## config.mk

```make
export PLATFORM = ihp-sg13g2
export DESIGN_NAME = codificador_segmentos
export DESIGN_NICKNAME = d
export VERILOG_FILES = /design/src/rtl/segmentos_pkg.sv /design/src/rtl/tabela_reversa_segmentos.sv /design/src/rtl/codificador_segmentos.sv
export SDC_FILE = /design/constraint.sdc
export NUM_CORES = 1
export LEC_CHECK = 0
export BUFFER_PORTS_ARGS = -buffer_cell sg13g2_buf_2
export CAP_MARGIN = 20
export CORE_MARGIN = 18
export CORE_UTILIZATION = 40
export CTS_BUF_LIST = sg13g2_buf_2 sg13g2_buf_4 sg13g2_buf_8
export CTS_CLUSTER_SIZE = 6
export DETAILED_ROUTE_END_ITERATION = 12
export PLACE_DENSITY = 0.71
export SETUP_SLACK_MARGIN = 0.15
export SYNTH_ARGS = -nofsm -noshare
export SYNTH_HDL_FRONTEND = slang
export SYNTH_HIERARCHICAL = 1
export SYNTH_SLANG_ARGS = --single-unit
```

## constraint.sdc

```tcl
create_clock -name clk -period 2 [get_ports clk]
set_input_delay 0.1 -clock clk [delete_from_list [all_inputs] [get_ports clk]]
set_output_delay 0.1 -clock clk [all_outputs]
set_load 0.05 [all_outputs]
```

## src/rtl/segmentos_pkg.sv

```systemverilog
// Shared definitions for the 7-segment decoder/encoder pair: FSM states,
// special codes and the 20-entry code -> segment table (bit 0 = segment a).
package segmentos_pkg;

    typedef enum logic [1:0] {
        OCIOSO   = 2'd0,
        CONSULTA = 2'd1,
        ENTREGA  = 2'd2
    } estado_t;

    localparam logic [0:4] COD_INVALIDO = 5'b11111;
    localparam logic [0:4] COD_APAGADO  = 5'b10100;
    localparam int         N_TABELA     = 20;

    // Index is the 5-bit code; codes 20..31 drive a blank display.
    localparam logic [0:6] TABELA_SEG [N_TABELA] = '{
        7'b1011011, 7'b1111011, 7'b1010100, 7'b1001110, 7'b0101010,
        7'b1111111, 7'b1101101, 7'b0011111, 7'b1000111, 7'b1100111,
        7'b1011011, 7'b0110111, 7'b0110111, 7'b1111011, 7'b1011111,
        7'b0011100, 7'b0010101, 7'b1110011, 7'b1110000, 7'b1111110
    };

    function automatic logic [0:6] decodifica(input logic [0:4] cod);
        logic [0:6] seg;
        if (cod < 5'd20) begin
            seg = TABELA_SEG[cod];
        end else begin
            seg = 7'b0000000;
        end
        return seg;
    endfunction

endpackage

```

## src/rtl/tabela_reversa_segmentos.sv

```systemverilog
// Combinational reverse lookup: segment pattern -> lowest matching code,
// with flags for patterns shared by several codes or absent from the table.
module tabela_reversa_segmentos
    import segmentos_pkg::*;
(
    input  logic [0:6] seg_in,
    output logic [0:4] codigo,
    output logic       invalido,
    output logic       ambiguo
);

    logic [1:0] acertos_s;
    logic [0:4] primeiro_s;

    // Scan the table in ascending code order; the first hit is the lowest alias.
    always_comb begin
        acertos_s  = 2'd0;
        primeiro_s = COD_INVALIDO;
        for (int i = 0; i < N_TABELA; i++) begin
            if (TABELA_SEG[i] == seg_in) begin
                if (acertos_s == 2'd0) begin
                    primeiro_s = 5'(i);
                end else begin
                    primeiro_s = primeiro_s;
                end
                acertos_s = acertos_s + 2'd1;
            end else begin
                acertos_s = acertos_s;
            end
        end
    end

    // Blank is shared by every unused code, so it reports the lowest unused one.
    always_comb begin
        codigo   = COD_INVALIDO;
        invalido = 1'b0;
        ambiguo  = 1'b0;
        if (acertos_s != 2'd0) begin
            codigo  = primeiro_s;
            ambiguo = (acertos_s > 2'd1);
        end else if (seg_in == 7'b0000000) begin
            codigo  = COD_APAGADO;
            ambiguo = 1'b1;
        end else begin
            codigo   = COD_INVALIDO;
            invalido = 1'b1;
        end
    end

endmodule

```

## src/rtl/codificador_segmentos.sv

```systemverilog
// 7-segment pattern encoder: capture, registered table lookup, then hold the
// result under ready/valid backpressure; counts invalid patterns (saturating).
module codificador_segmentos
    import segmentos_pkg::*;
#(
    parameter int CONT_W = 8
) (
    input  logic              clk,
    input  logic              rst_n,
    input  logic [0:6]        seg_in,
    input  logic              in_valid,
    output logic              in_ready,
    output logic [0:4]        codigo,
    output logic              invalido,
    output logic              ambiguo,
    output logic              out_valid,
    input  logic              out_ready,
    output logic [CONT_W-1:0] cont_invalidos
);

    estado_t           state_q, state_d;
    logic [0:6]        seg_q, seg_d;
    logic [0:4]        codigo_q, codigo_d;
    logic              invalido_q, invalido_d;
    logic              ambiguo_q, ambiguo_d;
    logic              in_ready_q, in_ready_d;
    logic              out_valid_q, out_valid_d;
    logic [CONT_W-1:0] cont_q, cont_d;

    logic [0:4]        tab_codigo_s;
    logic              tab_invalido_s;
    logic              tab_ambiguo_s;

    tabela_reversa_segmentos u_tabela (
        .seg_in   (seg_q),
        .codigo   (tab_codigo_s),
        .invalido (tab_invalido_s),
        .ambiguo  (tab_ambiguo_s)
    );

    // Next-state and next-output logic; handshake flags are precomputed so they come straight from flops.
    always_comb begin
        state_d     = state_q;
        seg_d       = seg_q;
        codigo_d    = codigo_q;
        invalido_d  = invalido_q;
        ambiguo_d   = ambiguo_q;
        in_ready_d  = in_ready_q;
        out_valid_d = out_valid_q;
        cont_d      = cont_q;
        case (state_q)
            OCIOSO: begin
                if (in_valid && in_ready_q) begin
                    seg_d      = seg_in;
                    state_d    = CONSULTA;
                    in_ready_d = 1'b0;
                end else begin
                    state_d = OCIOSO;
                end
            end
            CONSULTA: begin
                codigo_d    = tab_codigo_s;
                invalido_d  = tab_invalido_s;
                ambiguo_d   = tab_ambiguo_s;
                state_d     = ENTREGA;
                out_valid_d = 1'b1;
                if (tab_invalido_s && (cont_q != {CONT_W{1'b1}})) begin
                    cont_d = cont_q + CONT_W'(1);
                end else begin
                    cont_d = cont_q;
                end
            end
            ENTREGA: begin
                if (out_ready) begin
                    state_d     = OCIOSO;
                    out_valid_d = 1'b0;
                    in_ready_d  = 1'b1;
                end else begin
                    state_d = ENTREGA;
                end
            end
            default: begin
                state_d     = OCIOSO;
                in_ready_d  = 1'b1;
                out_valid_d = 1'b0;
            end
        endcase
    end

    // State and output registers; reset wins over any handshake in the same cycle.
    always_ff @(posedge clk) begin
        if (!rst_n) begin
            state_q     <= OCIOSO;
            seg_q       <= 7'b0000000;
            codigo_q    <= 5'b00000;
            invalido_q  <= 1'b0;
            ambiguo_q   <= 1'b0;
            in_ready_q  <= 1'b1;
            out_valid_q <= 1'b0;
            cont_q      <= {CONT_W{1'b0}};
        end else begin
            state_q     <= state_d;
            seg_q       <= seg_d;
            codigo_q    <= codigo_d;
            invalido_q  <= invalido_d;
            ambiguo_q   <= ambiguo_d;
            in_ready_q  <= in_ready_d;
            out_valid_q <= out_valid_d;
            cont_q      <= cont_d;
        end
    end

    assign in_ready       = in_ready_q;
    assign out_valid      = out_valid_q;
    assign codigo         = codigo_q;
    assign invalido       = invalido_q;
    assign ambiguo        = ambiguo_q;
    assign cont_invalidos = cont_q;

endmodule

```

==> flow_metrics.py, run 1 <==
metrics = {
    "cells_and_area": {
        "fin_util_pct": 46.8,
        "multiInputGateArea_um2": 1570,
        "final_cell_mix": "buf_2, tiehi, nand2b_1, a21oi_1",
        "regArea_um2": 1280,
        "diodes": 0,
        "drive_gt1_share_pct": 16.7,
        "nets": 287,
        "area_delta_synth_final_pct": 14.9,
        "num-fill-cells": 495,
        "final_common_cell": "buf_2",
    },
    "drt": {
        "vias": 1596,
        "drt_wl_total_um": 5360,
        "drt_first_pass_iters": 4,
        "drc": 0,
        "post_drt_wl_per_cell_um": 19.4,
        "avgViaCountPerCell": 5.78,
        "ant_nets": 0,
        "drtIter0Drc": 91,
    },
    "logic_synthesis": {
        "synth_area_leaders": "dfrbpq_1, a21oi_1, nand2b_1",
        "syn_inst": 212,
        "yosys.area_share.simple_pct": 36.2,
        "synth.largest_area_cell": "dfrbpq_1",
        "synth_compound_area_share_pct": 11.8,
        "synth-seq-area-share_pct": 41.2,
        "ys_ff_latch": 26,
        "synth_comb_area_leader": "simple AND/OR/NAND/NOR gates",
        "synth_cell_types": 31,
        "synth_top_area_share_pct": 41.2,
        "muxShareOfSynthArea_pct": 1.76,
        "synthesis.area_um2": 3100,
        "ys_warn_count": 4,
        "synth_xor_area_share_pct": 0.938,
        "avgSynthCellArea_um2": 14.6,
        "synth_flop_cell": "dfrbpq_1",
    },
    "global_routing": {
        "grtUsageTotal_pct": 4.76,
        "antenna_found_initial": 0,
        "grt_pass1_wl_um": 8640,
        "grt_overflow": 0,
        "grt_pass1_vias": 1603,
        "grt_max_degree": 9,
    },
    "critical_path": {
        "path_cells": "buf_2 -> nor2b_1 -> a22oi_1 -> a21oi_1 -> nand3b_1 -> nor3_2 -> and2_1 -> nand3b_1 -> buf_1 -> a21oi_1 -> a21oi_1 -> or2_1",
        "cpMostUsedCell": "a21oi_1",
        "critPathLaunch": "seg_q[4]$_SDFFE_PN0P_",
        "max_stage_delay_ns": 0.22,
        "startpoint_type": "register",
        "cp_data_arrival_time_ns": 1.83,
        "slowest_stage": "dfrbpq_2",
        "worst_setup_path_end_kind": "register",
        "path_buf_inv": 2,
        "crit-reg2reg-launch": "seg_q[4]$_SDFFE_PN0P_",
        "crit_required_ns": 2.09,
        "crit_type": "reg2reg",
        "worstPathMaxFanout": 8,
        "path_delay_family": "simple AND/OR/NAND/NOR gates",
    },
    "floorplanning": {
        "die_w_um": 124,
        "start_util_pct": 40.8,
        "taps": 0,
        "die_y_um": 124,
        "dieArea_um2": 15400,
        "core-area_um2": 7600,
        "rows": 23,
        "design.portCount": 28,
    },
    "pwr": {
        "powerDensity_nw_per_um2": 319,
        "p_leak_nw": 258,
        "peakVddDrop_uv": 5240,
        "p_comb_share_pct": 14.4,
        "finalPower_w": 0.00114,
        "internal_power_w": 0.000898,
        "pwr-share-clk_pct": 19.5,
        "p_sw_w": 0.000237,
        "swShare_pct": 20.9,
        "pwr-share-seq_pct": 66.1,
    },
    "status": {
        "outcome": "finished, final reports clean",
    },
    "placed_design": {
        "gp_congestion": 0.471,
        "io_buffers": 27,
        "place_hpwl_um": 4090,
    },
    "clock_tree": {
        "cts-root-buf": "buf_4",
        "cts_max_level": 2,
        "tritoncts": "built",
        "clk_path_buf_depth": 2,
        "cts_made_buffers": 5,
        "clk_pin_slew_ns": 0.06,
        "cts_sinks": 26,
        "clk_latency_ns": 0.20,
    },
    "timing": {
        "rsz0062_at_grt": "no",
        "fmax_mhz": 574,
        "period_share_pct": 87.2,
        "finalHoldViolations": 0,
        "slew_headroom_pct": 91.2,
        "slew_viol_final": 0,
        "timing.hold.ws_ns": 0.0669,
        "fin_setup_tns_ns": 0,
        "period_minus_slack_ns": 1.74,
        "clock_skew_ns": 0.0110,
        "worst_slew_pin_slew_ns": 0.221,
        "drv_fanout": 0,
        "setup_viol": 0,
    },
    "job": {
        "max_cap_violations": 0,
    },
    "hold_path": {
        "min_path_type": "in2reg",
        "hold_start": "seg_in[5]",
    },
}
layer usage:
layer | vias to the layer above | part of all wire (%) | wire (um) | global-route usage [%]
Metal3 | 25 | 45 | 2380 | 7.82
Metal4 | 0 | 2.0 | 105 | 0.122
Metal5 | - | 0 | 0 | 0
Metal2 | 718 | 54 | 2870 | 11.6
Metal1 | 853 | - | - | -
cell usage after synthesis, types with 2 or more instances:
cell type	instances
a21oi_1	23
a221oi_1	2
a22oi_1	5
and2_1	7
and3_1	3
and4_1	5
buf_1	4
buf_2	2
buf_4	4
buf_8	2
dfrbpq_1	26
inv_1	9
mux2_1	3
nand2_1	21
nand2b_1	23
nand3_1	8
nand3b_1	5
nand4_1	5
nor2_1	14
nor2b_1	11
nor2b_2	2
nor3_1	8
nor4_1	4
o21ai_1	8
xnor2_1	2
final cells by class:
type | instances | area share [%]
multi-input combinational | 163 | 44.1
sequential | 26 | 36.1
timing repair buffer | 45 | 10.8
tie | 26 | 5.31
clock buffer | 5 | 2.04
inverter | 9 | 1.38
clock inverter | 2 | 0.306
path summary, 6_finish.rpt:
check / endpoint / slack [ns] / depth (start not counted)
setup reg to reg: cont_invalidos[1]$_SDFFE_PN0P_ / 0.26 / 12
hold reg to reg: codigo[0]$_SDFFE_PN0P_ / 0.31 / 2
hold / removal: seg_q[5]$_SDFFE_PN0P_ / 0.07 / 3
setup / recovery: cont_invalidos[1]$_SDFFE_PN0P_ / 0.26 / 12
kinds of logic (layout without fill, tap and decap cells):
kind of cell    Yosys count  in the layout
compound gates           38             38
mux                       3              3
buf+inv                  22             61
xor+xnor                  2              2
simple gates            120            120
flops                    26             26
other cells               1             26
flip-flops by register name, indices dropped and copies added, names as in the netlist:
signal and cells:
in_ready 1, cont_invalidos 8, seg_q 7, state_q 2, invalido 1, ambiguo 1
codigo 5, out_valid 1
timing repair:
action,CTS,global route
endpoints found under the setup margin,0,8
hold buffers,0,0
gates resized for setup,0,8
setup buffers,0,2
worst register-to-register path, stage by stage (launching register included):
cell and delay [ns]:
dfrbpq_2 0.22, buf_2 0.11, nor2b_1 0.11, a22oi_1 0.09, a21oi_1 0.09, nand3b_1 0.15, nor3_2 0.15, and2_1 0.12
nand3b_1 0.15, buf_1 0.11, a21oi_1 0.12, a21oi_1 0.09, or2_1 0.11
per-stage QoR:
step	instances	cell area, um2	setup slack [ns]
finish	276	3560	0.257
floorplan	237	3280	0.435
CTS	274	3530	0.193
global route	276	3560	0.128
global placement	267	3440	0.265
detailed placement	267	3440	0.231
power groups by stage:
stage	logic (W)	registers (W)	clock network [W]
after global routing	0.000181	0.000752	0.000246
after detailed placement	0.000160	0.000759	0
after floorplan	0.000116	0.000777	0
final	0.000163	0.000750	0.000222
after global placement	0.000159	0.000759	0
after CTS	0.000161	0.000748	0.000228
(Power assumes the default switching activity.)
==> run 2, diff against run 1 <==
- CAP_MARGIN: 20 -> 5
- CORE_UTILIZATION: 40 -> 59
- PLACE_DENSITY: 0.71 -> 0.94
- clock period: 2 -> 1.7 ns (I/O delays scaled with it)
==> flow_metrics.py, run 2 (same netlist as run 1, synthesis figures left out) <==
metrics = {
    "timing": {
        "layout_setup_ws_ns": -0.0194,
        "slew_viol_final": 0,
        "setup_viol": 1,
        "period_share_pct": 101,
        "clock_skew_ns": 0.00754,
        "fmax_mhz": 582,
        "worst_slew_pin_slew_ns": 0.300,
        "finalHoldViolations": 0,
        "slew_headroom_pct": 88.0,
        "period_minus_slack_ns": 1.72,
        "timing.hold.ws_ns": 0.0605,
        "rsz0062_at_grt": "yes",
        "fin_setup_tns_ns": -0.0194,
        "drv_fanout": 0,
    },
    "drt": {
        "post_drt_wl_per_cell_um": 22.3,
        "drtIter0Drc": 196,
        "wl_metal2_um": 3460,
        "ant_nets": 0,
        "dr_wl_metal3_um": 2750,
        "drt_wl_total_um": 6760,
        "drt_first_pass_iters": 4,
        "avgViaCountPerCell": 6.02,
        "drc": 0,
        "vias": 1824,
        "top_layer": "Metal4",
        "wl_metal4_um": 548,
    },
    "floorplanning": {
        "dieArea_um2": 11800,
        "start_util_pct": 63.2,
        "core-area_um2": 4900,
        "design.portCount": 28,
        "die_w_um": 108,
        "rows": 18,
        "taps": 0,
        "die_y_um": 108,
    },
    "pwr": {
        "p_leak_nw": 89.0,
        "swShare_pct": 20.8,
        "pwr-share-clk_pct": 19.1,
        "peakVddDrop_uv": 5260,
        "p_sw_w": 0.000284,
        "p_comb_share_pct": 15.9,
        "pwr-share-seq_pct": 65.0,
        "powerDensity_nw_per_um2": 353,
        "internal_power_w": 0.00108,
    },
    "critical_path": {
        "crit-reg2reg-launch": "seg_q[2]$_SDFFE_PN0P_",
        "cp_data_arrival_time_ns": 1.79,
        "crit_required_ns": 1.77,
        "cpMostUsedCell": "nand3b_1",
        "crit_type": "reg2reg",
        "worst_setup_path_end_kind": "register",
        "reg2reg_to": "cont_invalidos[7]$_SDFFE_PN0P_",
        "slowest_stage": "dfrbpq_2",
        "path_cells": "and2_2 -> a22oi_1 -> a21oi_2 -> nand3b_1 -> nor3_2 -> and2_1 -> nand3b_1 -> buf_4 -> nor2b_2 -> buf_1 -> nand4_1 -> a21oi_1",
        "max_stage_delay_ns": 0.24,
        "reg2reg_slack_ns": -0.02,
        "worstPathMaxFanout": 8,
        "startpoint_type": "register",
        "worstRegToRegCells": 12,
    },
    "clock_tree": {
        "clk_path_buf_depth": 2,
        "tritoncts": "built",
        "cts_made_buffers": 5,
        "cts_sinks": 26,
        "cts_max_level": 2,
        "clk_latency_ns": 0.20,
        "cts-root-buf": "buf_4",
        "clk_pin_slew_ns": 0.05,
    },
    "hold_path": {
        "hold_path_depth": 3,
        "hold_start": "seg_in[3]",
        "min_path_type": "in2reg",
        "holdPathEnd": "seg_q[3]$_SDFFE_PN0P_",
    },
    "cells_and_area": {
        "final_cells": 303,
        "regArea_um2": 1290,
        "multiInputGateArea_um2": 1640,
        "diodes": 0,
        "nets": 313,
        "drive_gt1_share_pct": 21.5,
        "area_delta_synth_final_pct": 25.1,
        "num-fill-cells": 198,
        "largest_register_ffs": 8,
        "final_cell_mix": "buf_2, buf_1, tiehi",
        "final_common_cell": "buf_2",
    },
    "placed_design": {
        "io_buffers": 27,
        "dp_slack_ns": -0.0145,
        "placed_cells": 274,
        "place_hpwl_um": 4380,
        "gp_congestion": 0.488,
    },
    "status": {
        "violations": "negative setup slack",
        "outcome": "finished with violations",
    },
    "global_routing": {
        "grt_pass1_vias": 1730,
        "grtUsageTotal_pct": 7.42,
        "grt_max_degree": 9,
        "grt_pass1_wl_um": 10100,
        "grt_overflow": 0,
        "antenna_found_initial": 0,
    },
    "job": {
        "max_cap_violations": 0,
    },
}
[run 2: cell types whose count changed in the layout (fill, tap and decap cells not counted), sizes merged]
cell and change:
buf +27
[run 2: metal layers]
layer,track usage [%],up-vias
Metal5,0,-
Metal4,0.362,0
Metal3,10.8,120
Metal1,-,902
Metal2,19.8,802
[run 2: through the flow]
step / util [%] / instance area [um2] / power, W
after floorplan: - / 3290 / 0.00105
after global placement: 71.3 / 3490 / 0.00108
after detailed placement: 71.3 / 3490 / 0.00109
after CTS: 75.9 / 3720 / 0.00135
after global routing: 79.1 / 3870 / 0.00141
final: 79.1 / 3870 / 0.00137
[run 2: cell type report]
| cell class | instances | share of cell area, % |
|---|---|---|
| tie | 26 | 4.87 |
| clock buffer | 6 | 2.11 |
| timing repair buffer | 71 | 15.9 |
| clock inverter | 2 | 0.281 |
| inverter | 9 | 1.26 |
| sequential | 26 | 33.2 |
| multi-input combinational | 163 | 42.3 |
[run 2: worst max path at each step]
stage	startpoint	end	slack (ns)	cells past startpoint
finish	seg_q[2]$_SDFFE_PN0P_	cont_invalidos[7]$_SDFFE_PN0P_	-0.02	12
global route	seg_q[2]$_SDFFE_PN0P_	cont_invalidos[7]$_SDFFE_PN0P_	-0.12	12
CTS	seg_q[3]$_SDFFE_PN0P_	cont_invalidos[6]$_SDFFE_PN0P_	0.09	11
detailed placement	seg_q[4]$_SDFFE_PN0P_	cont_invalidos[6]$_SDFFE_PN0P_	-0.01	11
global placement	seg_q[4]$_SDFFE_PN0P_	cont_invalidos[6]$_SDFFE_PN0P_	0.03	11
floorplan	seg_q[2]$_SDFFE_PN0P_	cont_invalidos[6]$_SDFFE_PN0P_	0.15	12
[run 2: worst max-delay path, delay by kind of cell, from the launching register on]
kind / cells / cell delay, ns
buf+inv: 2 / 0.21
flops: 1 / 0.24
simple gates: 7 / 0.87
compound gates: 3 / 0.27
[run 2: power groups by stage]
| stage | clock network, W | logic, W | registers [W] |
|---|---|---|---|
| 2_1_floorplan | 0 | 0.000137 | 0.000915 |
| 3_3_place_gp | 0 | 0.000187 | 0.000894 |
| 3_5_place_dp | 0 | 0.000190 | 0.000895 |
| 4_1_cts | 0.000265 | 0.000200 | 0.000885 |
| 5_1_grt | 0.000285 | 0.000234 | 0.000890 |
| 6_report | 0.000261 | 0.000218 | 0.000888 |
[run 2: timing repair]
item	in CTS	in global routing
gates resized for setup	12	12
hold buffers	0	0
endpoints found under the setup margin	8	9
setup buffers	14	7
pin swaps	9	4
==> run 3, diff against run 2 <==
- ABC_AREA: not set -> 1
- CORE_UTILIZATION: 59 -> 58
==> flow_metrics.py, run 3 <==
metrics = {
    "critical_path": {
        "startpoint_type": "register",
        "max_stage_delay_ns": 0.23,
        "crit_type": "reg2reg",
        "slowest_stage": "dfrbpq_2",
        "crit-reg2reg-launch": "seg_q[1]$_SDFFE_PN0P_",
        "cpMostUsedCell": "nand2_2",
        "crit_required_ns": 1.77,
        "path_cells": "inv_4 -> nand2_2 -> nor2_1 -> nand2_1 -> nand2_1 -> nor2_1 -> nand2_2 -> nor2_2 -> nand4_1 -> inv_1 -> nand2_2 -> inv_4 -> buf_1 -> nand3_1 -> a21oi_1",
        "cp_data_arrival_time_ns": 1.55,
        "worstPathMaxFanout": 7,
        "worst_setup_path_end_kind": "register",
        "critPathLaunch": "seg_q[1]$_SDFFE_PN0P_",
    },
    "drt": {
        "drc": 0,
        "avgViaCountPerCell": 5.49,
        "wl_metal4_um": 317,
        "vias": 1635,
        "ant_nets": 0,
        "drt_first_pass_iters": 4,
        "drt_wl_total_um": 5400,
        "wl_metal2_um": 2850,
        "post_drt_wl_per_cell_um": 18.1,
        "dr_wl_metal3_um": 2230,
        "drtIter0Drc": 138,
        "top_layer": "Metal4",
    },
    "job": {
        "max_cap_violations": 0,
    },
    "hold_path": {
        "hold_start": "rst_n",
        "min_path_type": "in2reg",
    },
    "cells_and_area": {
        "final_cells": 298,
        "nets": 309,
        "drive_gt1_share_pct": 24.8,
        "area_delta_synth_final_pct": 22.3,
        "largest_register_ffs": 8,
        "diodes": 0,
        "final_cell_mix": "nand2_1, inv_1, buf_2",
        "fin_util_pct": 74.7,
        "final_common_cell": "nand2_1",
        "fin_area_um2": 3610,
    },
    "clock_tree": {
        "clk_pin_slew_ns": 0.05,
        "cts-root-buf": "buf_4",
        "tritoncts": "built",
        "cts_made_buffers": 5,
        "cts_sinks": 26,
        "cts_hold_buf": 0,
        "cts_max_level": 2,
        "clk_path_buf_depth": 2,
        "clk_latency_ns": 0.19,
    },
    "logic_synthesis": {
        "syn_inst": 225,
        "synthesis.area_um2": 2950,
        "synth.largest_area_cell": "dfrbpq_1",
        "synth_area_leaders": "dfrbpq_1, nand2_1, a21oi_1",
        "synth-seq-area-share_pct": 43.1,
        "synthTopCellsByCount": "nand2_1, inv_1, dfrbpq_1, nor2_1, a21oi_1",
        "avgSynthCellArea_um2": 13.1,
        "ys_warn_count": 4,
        "ys_ff_latch": 26,
        "synth_top_area_share_pct": 43.1,
        "yosysMostFrequentCell": "nand2_1",
        "synth_flop_cell": "dfrbpq_1",
        "synth_cell_types": 23,
    },
    "timing": {
        "slew_viol_final": 0,
        "worst_slew_pin_slew_ns": 0.191,
        "period_share_pct": 87.5,
        "clock_skew_ns": 0.00499,
        "fin_setup_tns_ns": 0,
        "fmax_mhz": 673,
        "rsz0062_at_grt": "yes",
        "drv_fanout": 0,
        "period_minus_slack_ns": 1.49,
        "slew_headroom_pct": 92.4,
        "setup_viol": 0,
        "finalHoldViolations": 0,
    },
    "placed_design": {
        "placed_cells": 279,
        "gp_congestion": 0.492,
        "dpl_cell_area_um2": 3390,
        "io_buffers": 27,
        "place_hpwl_um": 4120,
    },
    "global_routing": {
        "grt_pass1_wl_um": 8530,
        "antenna_found_initial": 0,
        "grt_max_degree": 9,
        "grt_overflow": 0,
        "grtUsageTotal_pct": 6.55,
        "grt_pass1_vias": 1528,
    },
    "floorplanning": {
        "die_y_um": 107,
        "core-area_um2": 4830,
        "design.portCount": 28,
        "die_w_um": 107,
        "taps": 0,
        "dieArea_um2": 11500,
        "start_util_pct": 61.1,
        "rows": 18,
    },
    "status": {
        "outcome": "finished, final reports clean",
    },
    "pwr": {
        "powerDensity_nw_per_um2": 387,
        "peakVddDrop_uv": 13500,
        "p_leak_nw": 94.6,
    },
}
==> run 3: changes by cell type in the layout (fill, tap and decap cells not counted), moves of 11 or more <==
cell      before  now
nand2b_1      23    2
inv_1         11   29
buf_1         34   18
nand2_1       21   34
nand2_2        0   13
o21ai_1        8   19
==> run 3: final cells by class <==
class | instances | area, um2
multi-input combinational | 157 | 1420
sequential | 26 | 1290
fill | 234 | 1220
timing repair buffer | 47 | 414
inverter | 35 | 220
tie | 26 | 189
clock buffer | 5 | 72.6
clock inverter | 2 | 10.9
==> run 3: per-layer routing <==
layer	track usage, %	vias up
Metal1	-	856
Metal2	17.2	713
Metal3	9.90	66
Metal4	0	0
Metal5	0	-
==> run 3: power breakdown <==
group	total [W]	internal (W)	switching, W
sequential	0.000919	0.000887	0.0000316
combinational	0.000233	0.0000786	0.000154
clock	0.000245	0.000112	0.000132
total	0.00140	0.00108	0.000318
==> run 3: cells by family after synthesis <==
group	synth area share, %
DFF	43.1
AOI/OAI and AO/OA	12.7
and+or+nand+nor	32.4
other	0.246
xor gates and xnor gates	2.46
buffers and inverters	9.04
==> run 3: what timing repair did <==
action / CTS / global route
endpoints found under the hold margin: 0 / 0
resized for setup: 4 / 10
pin swaps: 0 / 8
setup endpoints to repair: 4 / 8
setup buffers: 0 / 12
==> run 3: critical path: cells and delay by family, from the launching register on <==
family                 cells  cell delay, ns
AND/OR/NAND/NOR           10            0.78
buffers and inverters      4            0.26
flip-flops                 1            0.23
AO/OA/AOI/OAI              1            0.09
==> run 3: worst paths after layout <==
path	to	slack, ns	cells past startpoint
worst max register to register	cont_invalidos[5]$_SDFFE_PN0P_	0.21	15
worst max-delay path	cont_invalidos[5]$_SDFFE_PN0P_	0.21	15
worst min-delay path	cont_invalidos[6]$_SDFFE_PN0P_	0.07	3
worst min register to register	out_valid$_SDFFE_PN0P_	0.30	2
==> run 3: stage by stage <==
| stage | power, W | setup WS (ns) | hold slack, ns |
|---|---|---|---|
| 2_1_floorplan | 0.00108 | 0.304 | 0.225 |
| 3_3_place_gp | 0.00113 | 0.191 | 0.271 |
| 3_5_place_dp | 0.00114 | 0.115 | 0.275 |
| 4_1_cts | 0.00138 | 0.155 | 0.0695 |
| 5_1_grt | 0.00145 | 0.0833 | 0.0755 |
| 6_report | 0.00140 | 0.213 | 0.0741 |
